$ cat config.mk
export PLATFORM = asap7
export DESIGN_NAME = exp2_fixed_point_flat
export DESIGN_NICKNAME = d
export VERILOG_FILES = /design/src/rtl/exp2_fixed_point_if.sv /design/src/rtl/exp2_fixed_point.sv /design/src/flat_wrapper.sv
export SDC_FILE = /design/constraint.sdc
export NUM_CORES = 1
export LEC_CHECK = 0
export BUFFER_PORTS_ARGS = -buffer_cell BUFx4_ASAP7_75t_R
export CORE_MARGIN = 1
export CORE_UTILIZATION = 33
export CORNER = TC
export DETAILED_ROUTE_END_ITERATION = 16
export GPL_TIMING_DRIVEN = 0
export PLACE_DENSITY = 0.49
export SETUP_SLACK_MARGIN = 20.0
export SLEW_MARGIN = 20
export SYNTH_ARGS = -nofsm -noshare
export SYNTH_HDL_FRONTEND = slang
export SYNTH_SLANG_ARGS = --single-unit
$ cat constraint.sdc
# times in ps, capacitances in fF
create_clock -name i_CLK -period 903 [get_ports i_CLK]
set_clock_uncertainty 20 [all_clocks]
set_input_delay 135.45 -clock i_CLK [delete_from_list [all_inputs] [get_ports i_CLK]]
set_output_delay 135.45 -clock i_CLK [all_outputs]
set_load 0.5 [all_outputs]
$ cat src/rtl/exp2_fixed_point_if.sv
// Streaming bus for the exp2 pipeline: operand side driven by the master,
// result side driven by the exp2 block.
interface exp2_fixed_point_if;
    logic        valid;       // rate enable into the block
    logic        data_valid;  // qualifies data in an enabled cycle
    logic [15:0] data;        // sfix16_En10 operand
    logic        rate_valid;  // rate enable passed downstream
    logic        exp2_valid;
    logic [10:0] exp2;        // ufix11_En10 result
    logic        sat;

    modport master (
        output valid, data_valid, data,
        input  rate_valid, exp2_valid, exp2, sat
    );

    modport slave (
        input  valid, data_valid, data,
        output rate_valid, exp2_valid, exp2, sat
    );
endinterface

$ cat src/rtl/exp2_fixed_point.sv
// Three-stage 2^x for sfix16_En10 x: 32-entry mantissa ROM indexed by the
// top fraction bits, then a right shift by the negated integer part.
module exp2_fixed_point (
    input  logic i_CLK,
    input  logic i_RSTn,
    exp2_fixed_point_if.slave bus
);

    function automatic logic [10:0] mant_rom(input logic [4:0] k);
        logic [10:0] m;
        case (k)
            5'd0:  m = 11'd1024;  5'd1:  m = 11'd1046;  5'd2:  m = 11'd1069;  5'd3:  m = 11'd1093;
            5'd4:  m = 11'd1117;  5'd5:  m = 11'd1141;  5'd6:  m = 11'd1166;  5'd7:  m = 11'd1192;
            5'd8:  m = 11'd1218;  5'd9:  m = 11'd1244;  5'd10: m = 11'd1272;  5'd11: m = 11'd1300;
            5'd12: m = 11'd1328;  5'd13: m = 11'd1357;  5'd14: m = 11'd1387;  5'd15: m = 11'd1417;
            5'd16: m = 11'd1448;  5'd17: m = 11'd1480;  5'd18: m = 11'd1512;  5'd19: m = 11'd1545;
            5'd20: m = 11'd1579;  5'd21: m = 11'd1614;  5'd22: m = 11'd1649;  5'd23: m = 11'd1685;
            5'd24: m = 11'd1722;  5'd25: m = 11'd1760;  5'd26: m = 11'd1798;  5'd27: m = 11'd1838;
            5'd28: m = 11'd1878;  5'd29: m = 11'd1919;  5'd30: m = 11'd1961;  5'd31: m = 11'd2004;
            default: m = 11'd1024;
        endcase
        return m;
    endfunction

    logic signed [5:0] s1_int;
    logic [4:0]        s1_idx;
    logic              s1_vld;
    logic [10:0]       s2_mant;
    logic signed [5:0] s2_int;
    logic              s2_vld;
    logic [10:0]       s3_exp2;
    logic              s3_sat;
    logic              s3_vld;

    logic signed [5:0] shamt;
    logic [10:0]       shifted;
    logic              sat_next;
    logic              unused_frac_lsbs;

    // Fraction bits below the table index carry no weight in the result.
    assign unused_frac_lsbs = ^bus.data[4:0];

    // The integer field is already floor(x), so negative inputs need no fix-up.
    always_comb begin
        shamt    = -s2_int;
        shifted  = '0;
        sat_next = 1'b0;
        if (!s2_int[5] && s2_int != 6'sd0) begin
            shifted  = '1;
            sat_next = 1'b1;
        end else if (s2_int == 6'sd0) begin
            shifted = s2_mant;
        end else if (s2_int >= -6'sd10) begin
            shifted = s2_mant >> shamt;
        end
    end

    always_ff @(posedge i_CLK or negedge i_RSTn) begin
        if (!i_RSTn) begin
            s1_int  <= '0;
            s1_idx  <= '0;
            s1_vld  <= 1'b0;
            s2_mant <= '0;
            s2_int  <= '0;
            s2_vld  <= 1'b0;
            s3_exp2 <= '0;
            s3_sat  <= 1'b0;
            s3_vld  <= 1'b0;
        end else if (bus.valid) begin
            s1_int  <= bus.data[15:10];
            s1_idx  <= bus.data[9:5];
            s1_vld  <= bus.data_valid;
            s2_mant <= mant_rom(s1_idx);
            s2_int  <= s1_int;
            s2_vld  <= s1_vld;
            s3_exp2 <= shifted;
            s3_sat  <= sat_next;
            s3_vld  <= s2_vld;
        end
    end

    assign bus.rate_valid = bus.valid;
    assign bus.exp2_valid = s3_vld;
    assign bus.exp2       = s3_exp2;
    assign bus.sat        = s3_sat;

endmodule

$ cat src/flat_wrapper.sv
// flat-port wrapper written by rule: the top's interface ports become plain ports
module exp2_fixed_point_flat 
  (i_CLK, i_RSTn, bus_valid, bus_data_valid, bus_data, bus_rate_valid, bus_exp2_valid, bus_exp2, bus_sat);
  exp2_fixed_point_if bus_i ();
  input  logic i_CLK;
  input  logic i_RSTn;
  input wire logic [$bits(bus_i.valid)-1:0] bus_valid;
  input wire logic [$bits(bus_i.data_valid)-1:0] bus_data_valid;
  input wire logic [$bits(bus_i.data)-1:0] bus_data;
  output wire logic [$bits(bus_i.rate_valid)-1:0] bus_rate_valid;
  output wire logic [$bits(bus_i.exp2_valid)-1:0] bus_exp2_valid;
  output wire logic [$bits(bus_i.exp2)-1:0] bus_exp2;
  output wire logic [$bits(bus_i.sat)-1:0] bus_sat;
  assign bus_i.valid = bus_valid;
  assign bus_i.data_valid = bus_data_valid;
  assign bus_i.data = bus_data;
  assign bus_rate_valid = bus_i.rate_valid;
  assign bus_exp2_valid = bus_i.exp2_valid;
  assign bus_exp2 = bus_i.exp2;
  assign bus_sat = bus_i.sat;
  exp2_fixed_point u_core (.i_CLK(i_CLK), .i_RSTn(i_RSTn), .bus(bus_i));
endmodule
# Word-level counts from Yosys, hierarchy flattened
# Memory sizes are Yosys's and may differ from the RTL's. A register that Yosys moved wholly into a read port is not among the register bits.
# Index checks and enable logic that the tools add are counted.
# word_totals
rom_bits	320
register_bits	43
word_cells	22
output_inout_bits	14
in_bits	20
mem_count	1
# memory_table
name	words	width	read_ports	rd_clocked_by_memory_dff	wr	line_no	text
(name not given)	32	10	1	1	0	exp2_fixed_point.sv:11	case (k)
# classes
muxes	4
shifts	1
add_sub_neg	1
magnitude_cmp	1
reduce_logical	5
# ops
operator	count
$mux 11	3
$shr 11x6->11	1
$ge 6x5->1 const B	1
$logic_not 6->1	1
$neg 6->6	1
$reduce_bool 6->1	1
$logic_not 1->1	2
$logic_and 1x1->1	1
$mux 1	1

# Longest topological paths before layout
# Gate-level depths: netlist of run 1.
# depth
word_depth	5
ltp_mapped	7
mapped_depth_nobuf	5

# Least setup slack after synthesis of run 1
# No wires, ideal clock.
# synth_path
path_type	flip-flop to flip-flop
from	register u_core.s2_int[0]
to	register u_core.s3_exp2[0] (netlist: u_core.bus.exp2[0])
t_required_ps	860.2
stages_incl_launch_ff	7
arrival_time_ps	263.5
setup_slack_ps	596.7
n_path_buf	1
path_cell_list	DFFASRHQNx1 -> BUFx3 -> AND3x1 -> XNOR2x2 -> OA211x2 -> AO32x1 -> AOI21x1
# synth_between
elab_chain_cells	5
# synth_lines
item	line_no	text
start, declared	exp2_fixed_point.sv:29	logic signed [5:0] s2_int;
start signal, assigned	exp2_fixed_point.sv:74	s2_int <= s1_int;
$neg 6->6	exp2_fixed_point.sv:45	shamt = -s2_int;
$shr 11x6->11	exp2_fixed_point.sv:54	shifted = s2_mant >> shamt;
$mux 11	exp2_fixed_point.sv:53	end else if (s2_int >= -6'sd10) begin
$mux 11	exp2_fixed_point.sv:51	end else if (s2_int == 6'sd0) begin
$mux 11 *	exp2_fixed_point.sv:48	if (!s2_int[5] && s2_int != 6'sd0) begin
end signal, assigned	exp2_fixed_point.sv:76	s3_exp2 <= shifted;
end, declared	exp2_fixed_point.sv:31	logic [10:0] s3_exp2;
# Mark *: on every way between the ends. The rest lies on a longest branch, timed or not.
# A chain may end at the register's enable or synchronous reset.

# Worst setup path in the final report of run 1
# layout_path
from	input port bus_valid
to	output port bus_rate_valid
# layout_lines
item	line_no	text
start, declared	flat_wrapper.sv:7	input wire logic [$bits(bus_i.valid)-1:0] bus_valid;
end, declared	flat_wrapper.sv:10	output wire logic [$bits(bus_i.rate_valid)-1:0] bus_rate_valid;
# No word-level cell between the ends.

==> impl_metrics.json, run 1 <==
{
  "hp-start": "u_core.s2_vld$_DFFE_PN0P_",
  "nNetsFinal": 433,
  "tightest_slew_ps": 119,
  "ys_warn_count": 1,
  "place.gp.congestion": 0.556,
  "status": "finished, final reports clean",
  "register_area_sq_um": 16.3,
  "worstSetupPathType": "input pin to output port",
  "hp-class": "flop to flop",
  "start_kind": "input pin",
  "die_h_um": 13.5,
  "r2r_start": "u_core.s2_int[0]$_DFFE_PN0P_",
  "maxCapViolations": 0,
  "synth.area.top_cells": "DFFASRHQNx1, AO21x1, OA211x2",
  "numClockSinks": 43,
  "drive_above_1_share_pct": 38.2,
  "grt_pass1_wl_mm": 1.60,
  "dr.pass1.iters": 3,
  "ir_worst_vdd_v": 0.000763,
  "synth_top_area_cell": "DFFASRHQNx1",
  "die-area_sq_um": 183,
  "slew_viol_final": 0,
  "period_minus_slack_ps": 366,
  "timing_hold_violations_final": 0,
  "ys_seq_area_share_pct": 37.3,
  "routedWlPerCell_um": 2.00,
  "grt_usage_pct": 7.04,
  "path_max_fanout": 5,
  "whs_endpoint": "u_core.s2_vld$_DFFE_PN0P_",
  "root_buffer": "BUFx4",
  "clock_latency_ps": 60,
  "ant_nets": 0,
  "overflow": 0,
  "syn-cell-area_sq_um": 43.7,
  "r2r_end": "u_core.bus.exp2[0]$_DFFE_PN0P_",
  "io-pin-count": 34,
  "end_kind": "output port",
  "min_period_over_period_pct": 40.5,
  "syn2layout_area_growth_pct": 18.6,
  "startpoint": "bus_valid",
  "worstHoldPathCells": 1,
  "n_fill_cell": 696,
  "synth.distinct_cells": 34,
  "leakagePower_nw": 33.9,
  "grt_pass1_vias": 3089,
  "io_buffers": 28,
  "cp.arrival_ps": 211,
  "numCtsBuffers": 5,
  "totalWireLength_um": 996,
  "slew_headroom_pct": 62.7,
  "syn_avg_cell_area_sq_um": 0.130,
  "setup_viol": 0,
  "hpwl_um": 735,
  "core-area_sq_um": 130,
  "required_ps": 748,
  "cts_tree": "built",
  "drc": 0,
  "postCtsSetupRepairBufs": 0,
  "reg2reg_depth": 7,
  "holdBufCountCts": 0,
  "grt_setup_unrepaired": "no",
  "htree_levels": 2,
  "power_density_mw_per_mm2": 3270,
  "multiInputGateArea_sq_um": 23.9,
  "viasPerCell": 6.60,
  "vias": 3288,
  "synth_flop_cell": "DFFASRHQNx1",
  "clockBufferDepth": 2,
  "start_util_pct": 33.7,
  "power_uw": 170,
  "clk_pin_slew_ps": 28,
  "yosys_register_bits": 43,
  "antennaDiodeCount": 0,
  "max_freq_ghz": 2.73,
  "async_flop_share_pct": 100,
  "r2r_slack_ps": 574,
  "fin_tns_setup_ps": 0,
  "die_w_um": 13.5,
  "cts_resized": 0,
  "yosys.area.top_type_share_pct": 37.3,
  "drtIter0Drc": 66,
  "synth_common_cells": "DFFASRHQNx1, AO21x1, INVx1",
  "rows": 42,
  "synth_cells": 336,
  "yosysMostFrequentCell": "DFFASRHQNx1",
  "grt_max_degree": 44
}
[cells in the final DEF, fill, tap and decap left out, types with 18 or more instances in the layout]
cell type | synthesis | layout
DFFASRHQNx1 | 43 | 43
TIEHIx1 | 1 | 43
AO21x1 | 37 | 37
INVx1 | 34 | 34
BUFx4 | 0 | 33
OA21x2 | 28 | 28
NAND2x1 | 25 | 25
OA211x2 | 25 | 25
BUFx2 | 21 | 21
AND2x2 | 19 | 19
NOR2x1 | 18 | 18
[report_power, final]
group | leakage (nW) | switching [mW] | total [mW] | internal [mW]
Sequential | 7.73 | 0.00638 | 0.0633 | 0.0569
Combinational | 25.2 | 0.0347 | 0.0732 | 0.0385
Clock | 0.918 | 0.0214 | 0.0333 | 0.0119
[per-stage QoR]
| stage | hold slack (ps) | cell area (sq um) | worst slack (ps) | utilization, % | std cells |
|---|---|---|---|---|---|
| 4_1_cts | 38.8 | 51.9 | 536 | 39.9 | 498 |
| 5_1_grt | 41.1 | 51.9 | 534 | 39.9 | 498 |
| 6_report | 38.7 | 51.9 | 537 | 39.9 | 498 |
| 2_1_floorplan | 36.8 | 45.6 | 597 | - | 378 |
| 3_3_place_gp | 40.0 | 50.9 | 536 | 39.2 | 490 |
| 3_5_place_dp | 40.3 | 50.9 | 537 | 39.2 | 490 |
[flip-flops by register name, indices dropped and copies added, names as in the netlist]
register	cells
u_core.bus.sat	1
u_core.s1_vld	1
u_core.s1_idx	5
u_core.bus.exp2_valid	1
u_core.s1_int	6
u_core.s2_mant	11
u_core.s2_int	6
u_core.s2_vld	1
u_core.bus.exp2	11
[worst max path at each step]
stage / to / slack [ps] / depth (start not counted)
final: bus_rate_valid / 537 / 3
after CTS: bus_rate_valid / 536 / 3
after floorplan: u_core.bus.exp2[0]$_DFFE_PN0P_ / 597 / 6
after global routing: bus_rate_valid / 534 / 3
after detailed placement: bus_rate_valid / 537 / 3
after global placement: bus_rate_valid / 536 / 3
[layout make-up]
| cell class | instances | share of cell area [%] |
|---|---|---|
| Multi-Input combinational cell | 232 | 46.1 |
| Sequential cell | 43 | 31.4 |
| Timing Repair Buffer | 28 | 5.51 |
| Tap cell | 84 | 4.72 |
| Buffer | 25 | 3.74 |
| Tie cell | 43 | 3.63 |
| Inverter | 35 | 2.98 |
| Clock buffer | 5 | 0.984 |
| Clock inverter | 3 | 0.928 |
[worst max-delay path, stage by stage]
cell and delay, ps:
BUFx4 28, BUFx2 22, BUFx4 24
[cell families after synthesis]
kind of cell	synth area share, %
compound gates	28.7
other cells	0.100
simple gates	23.0
buf+inv	7.97
fa+ha+maj	0.300
flops	37.3
xor+xnor	2.57
[metal layers]
| metal | up-vias | GRT usage, % | wire length, um |
|---|---|---|---|
| M1 | 1271 | - | - |
| M2 | 1897 | 15.3 | 411 |
| M4 | 21 | 1.97 | 51 |
| M3 | 99 | 15.1 | 513 |
| M6 | 0 | 0 | 0 |
| M7 | - | 0 | 0 |
| M5 | 0 | 1.73 | 20 |
Note: power is estimated with default switching activity, not from simulation.
==> run 2, diff against run 1 <==
==> constraint.sdc (replaced) <==
# times in ps, capacitances in fF
create_clock -name i_CLK -period 355 [get_ports i_CLK]
set_clock_uncertainty 20 [all_clocks]
set_input_delay 53.25 -clock i_CLK [delete_from_list [all_inputs] [get_ports i_CLK]]
set_output_delay 53.25 -clock i_CLK [all_outputs]
set_load 0.5 [all_outputs]
==> impl_metrics.json, run 2 (synthesized netlist as in run 1, its figures left out) <==
{
  "status": "finished, final reports clean",
  "power_uw": 436,
  "grt_pass1_wl_mm": 1.61,
  "slew_headroom_pct": 63.2,
  "grt_setup_unrepaired": "no",
  "io-pin-count": 34,
  "place.gp.congestion": 0.556,
  "overflow": 0,
  "register_area_sq_um": 16.3,
  "start_util_pct": 33.7,
  "core-area_sq_um": 130,
  "cpLargestDelayFamily": "simple AND/OR/NAND/NOR gates",
  "start_kind": "flop",
  "die_h_um": 13.5,
  "cp_cell_sequence": "AND5x2, XNOR2x2, OAI21x1, OR4x1, AOI21x1",
  "path_buf_inv": 0,
  "min_period_over_period_pct": 89.0,
  "grt_max_degree": 44,
  "hp-class": "input pin to flop",
  "drtIter0Drc": 70,
  "required_ps": 377,
  "clockBufferDepth": 2,
  "final_cell_mix": "DFFASRHQNx1, TIEHIx1, AO21x1",
  "setup_viol": 0,
  "worstSetupPathType": "flop to flop",
  "end_kind": "flop",
  "root_buffer": "BUFx4",
  "leakagePower_nw": 34.7,
  "m2_usage_pct": 15.3,
  "routedWlPerCell_um": 1.96,
  "busiest_layer": "M2",
  "rows": 42,
  "m4_usage_pct": 1.92,
  "tightest_slew_ps": 118,
  "cts_resized": 0,
  "nNetsFinal": 444,
  "drive_above_1_share_pct": 39.8,
  "antennaDiodeCount": 0,
  "multiInputGateArea_sq_um": 23.9,
  "numCtsBuffers": 5,
  "period_minus_slack_ps": 316,
  "die_w_um": 13.5,
  "setup_ws_ps": 39.2,
  "dr.pass1.iters": 3,
  "clk_pin_slew_ps": 29,
  "power_density_mw_per_mm2": 8270,
  "clock_latency_ps": 60,
  "die-area_sq_um": 183,
  "final_util_pct": 40.6,
  "maxCapViolations": 0,
  "worst_path_max_delay_cell": "DFFASRHQNx1",
  "n_fill_cell": 710,
  "ir_worst_vdd_v": 0.00194,
  "fin_tns_setup_ps": 0,
  "cts_tree": "built",
  "syn2layout_area_growth_pct": 20.5,
  "drc": 0,
  "detailedPlace.worstSlack_ps": 30.1,
  "grt_pass1_vias": 3129,
  "viasPerCell": 6.54,
  "max_freq_ghz": 3.17,
  "vias": 3328,
  "ant_nets": 0,
  "m3_usage_pct": 15.2,
  "hpwl_um": 735,
  "grt_usage_pct": 7.06,
  "slew_viol_final": 0,
  "io_buffers": 28,
  "htree_levels": 2,
  "timing_hold_violations_final": 0,
  "totalWireLength_mm": 1.00,
  "numClockSinks": 43,
  "path_max_fanout": 9,
  "cp.arrival_ps": 337,
  "slowest_delay_ps": 85
}
-- run 2: area by class of cell --
class                           count  share of cell area, %
Buffer                             25                   3.68
Sequential cell                    43                   30.9
Timing Repair Buffer               39                   7.00
Clock buffer                        5                  0.968
Clock inverter                      3                  0.913
Tie cell                           43                   3.57
Inverter                           35                   2.93
Multi-Input combinational cell    232                   45.4
Tap cell                           84                   4.65
-- run 2: final timing paths --
kind                                               from                        endpoint  slack [ps]  cells past startpoint
max in group asynchronous                        i_RSTn   u_core.s2_mant[1]$_DFFE_PN0P_         261                      3
setup reg to reg           u_core.s2_int[3]$_DFFE_PN0P_  u_core.bus.exp2[0]$_DFFE_PN0P_          39                      5
hold / removal                              bus_data[8]    u_core.s1_idx[3]$_DFFE_PN0P_          12                      3
setup / recovery           u_core.s2_int[3]$_DFFE_PN0P_  u_core.bus.exp2[0]$_DFFE_PN0P_          39                      5
min in group asynchronous                        i_RSTn  u_core.bus.exp2[8]$_DFFE_PN0P_          16                      3
hold reg to reg               u_core.s2_vld$_DFFE_PN0P_       u_core.s2_vld$_DFFE_PN0P_          39                      1
-- run 2: repair_timing --
action,in CTS,in global routing
setup endpoints to repair,0,1
hold buffers,8,1
hold endpoints to repair,50,2
setup buffers,0,2
-- run 2: metal layers --
| layer | share of wire, % | wire, um |
|---|---|---|
| M3 | 52 | 522 |
| M5 | 1.9 | 19 |
| M2 | 41 | 411 |
| M4 | 4.7 | 47 |
| M7 | 0 | 0 |
| M6 | 0 | 0 |
-- run 2: stage by stage --
| step | std cells | cell area [sq um] | hold slack, ps |
|---|---|---|---|
| 2_1_floorplan | 378 | 45.6 | 12.1 |
| 3_3_place_gp | 490 | 50.9 | 40.0 |
| 3_5_place_dp | 490 | 50.9 | 40.3 |
| 4_1_cts | 506 | 52.4 | 3.23 |
| 5_1_grt | 509 | 52.7 | 7.70 |
| 6_report | 509 | 52.7 | 11.7 |
-- run 2: tightest hold or removal path, delay by kind of cell --
family,cells,cell delay [ps]
buffers and inverters,1,21
and+or+nand+nor,1,18
AOI/OAI and AO/OA,1,18
-- run 2: where the power goes --
group	total, mW	switching, mW	internal (mW)	leakage, nW
combinational	0.189	0.0893	0.100	26.0
clock	0.0855	0.0552	0.0303	0.918
sequential	0.161	0.0159	0.145	7.73
==> run 3, diff against run 2 <==
--- a/config.mk
+++ b/config.mk
@@ -6,6 +6,7 @@
 export NUM_CORES = 1
 export LEC_CHECK = 0
 export BUFFER_PORTS_ARGS = -buffer_cell BUFx4_ASAP7_75t_R
+export CORE_ASPECT_RATIO = 0.8
 export CORE_MARGIN = 1
 export CORE_UTILIZATION = 33
 export CORNER = TC
==> impl_metrics.json, run 3 (synthesized netlist as in run 1, its figures left out) <==
{
  "slew_viol_final": 0,
  "numClockSinks": 43,
  "die_w_um": 14.9,
  "die-area_sq_um": 183,
  "viasPerCell": 6.85,
  "grt_max_degree": 44,
  "final_cell_mix": "DFFASRHQNx1, TIEHIx1, AO21x1",
  "power_density_mw_per_mm2": 8260,
  "r2r_start": "u_core.s2_int[3]$_DFFE_PN0P_",
  "maxCapViolations": 0,
  "ir_worst_vdd_v": 0.00189,
  "cts_tree": "built",
  "overflow": 0,
  "drive_above_1_share_pct": 39.5,
  "syn2layout_area_growth_pct": 18.9,
  "start_kind": "flop",
  "drtIter0Drc": 95,
  "nNetsFinal": 443,
  "dr.pass1.iters": 3,
  "path_max_fanout": 9,
  "place.gp.congestion": 0.542,
  "hpwl_um": 750,
  "leakagePower_nw": 34.5,
  "end_kind": "flop",
  "reg2reg_depth": 5,
  "ant_nets": 0,
  "worstSetupPathType": "flop to flop",
  "io-pin-count": 34,
  "hp-class": "input pin to async pin",
  "die_h_um": 12.3,
  "totalWireLength_mm": 1.02,
  "timing_hold_violations_final": 0,
  "grt_pass1_wl_mm": 1.62,
  "final_util_pct": 40.7,
  "clk_pin_slew_ps": 28,
  "rows": 37,
  "routedWlPerCell_um": 2.05,
  "numCtsBuffers": 5,
  "drc": 0,
  "core-area_sq_um": 128,
  "grt_pass1_vias": 3126,
  "cp.arrival_ps": 337,
  "status": "finished, final reports clean",
  "io_buffers": 28,
  "vias": 3403,
  "root_buffer": "BUFx4",
  "min_period_over_period_pct": 89.0,
  "grt_setup_unrepaired": "no",
  "clockBufferDepth": 2,
  "fin_tns_setup_ps": 0,
  "setup_viol": 0,
  "r2r_slack_ps": 39,
  "clock_latency_ps": 60,
  "max_freq_ghz": 3.17,
  "htree_levels": 2,
  "tightest_slew_ps": 107,
  "slew_headroom_pct": 66.5,
  "antennaDiodeCount": 0,
  "period_minus_slack_ps": 316,
  "instances_no_fill": 497,
  "r2r_end": "u_core.bus.exp2[0]$_DFFE_PN0P_",
  "required_ps": 377,
  "power_uw": 430,
  "grt_usage_pct": 6.92,
  "dp.cells": 480,
  "n_fill_cell": 677,
  "start_util_pct": 34.2
}
run 3: cell types whose count changed in the layout (fill, tap and decap cells not counted), sizes merged:
cell     before  now
BUF          69   68
CKINVDC       1    0
run 3: worst max-delay path by stage:
stage / endpoint / startpoint / slack [ps] / cells past startpoint
after detailed placement: u_core.bus.exp2[0]$_DFFE_PN0P_ / u_core.s2_int[0]$_DFFE_PN0P_ / 24 / 7
after global routing: u_core.bus.exp2[0]$_DFFE_PN0P_ / u_core.s2_int[3]$_DFFE_PN0P_ / 26 / 5
after CTS: u_core.bus.exp2[0]$_DFFE_PN0P_ / u_core.s2_int[0]$_DFFE_PN0P_ / 23 / 7
final: u_core.bus.exp2[0]$_DFFE_PN0P_ / u_core.s2_int[3]$_DFFE_PN0P_ / 39 / 5
after global placement: u_core.bus.exp2[0]$_DFFE_PN0P_ / u_core.s2_int[0]$_DFFE_PN0P_ / 24 / 7
after floorplan: u_core.bus.exp2[0]$_DFFE_PN0P_ / u_core.s2_int[0]$_DFFE_PN0P_ / 49 / 6
run 3: area by class of cell:
| type | instances | area, sq um | area share (%) |
|---|---|---|---|
| multi-input cells | 232 | 23.9 | 45.9 |
| flip-flops and latches | 43 | 16.3 | 31.3 |
| repair buffers | 38 | 3.62 | 6.95 |
| well taps | 74 | 2.16 | 4.15 |
| plain buffers | 25 | 1.94 | 3.73 |
| tie cells | 43 | 1.88 | 3.62 |
| inverters | 35 | 1.55 | 2.97 |
| clock buffers | 5 | 0.510 | 0.981 |
| clock inverters | 2 | 0.160 | 0.308 |
run 3: critical path, cell delays in order, from the launching register on:
cell and delay (ps):
DFFASRHQNx1 82, AND5x2 59, XNOR2x2 47, OAI21x1 27, OR4x1 48, AOI21x1 14
run 3: where the power goes:
group | total (mW) | internal [mW] | switching [mW]
logic | 0.190 | 0.0999 | 0.0902
clock network | 0.0784 | 0.0282 | 0.0502
registers | 0.161 | 0.145 | 0.0162
run 3: timing repair:
| action | in CTS | in global routing |
|---|---|---|
| hold buffers | 8 | 0 |
| gates resized for setup | 0 | 0 |
| endpoints found under the setup margin | 0 | 1 |
| setup buffers | 0 | 2 |
| endpoints found under the hold margin | 50 | 0 |
run 3: layer usage:
layer	wire, um	part of all wire, %	up-vias	global-route usage (%)
M2	481	47	1932	18.3
M1	-	-	1290	-
M4	81	7.9	19	1.90
M6	0	0	0	0
M5	15	1.5	0	1.33
M3	440	43	162	12.3
M7	0	0	-	0
run 3: per-stage QoR:
stage / instance area [sq um] / worst slack [ps] / hold WS (ps)
after floorplan: 45.6 / 48.7 / 12.1
after global placement: 50.6 / 24.4 / 40.1
after detailed placement: 50.6 / 24.3 / 40.3
after CTS: 51.8 / 22.6 / 6.04
after global routing: 52.0 / 25.6 / 4.24
final: 52.0 / 39.2 / 2.80
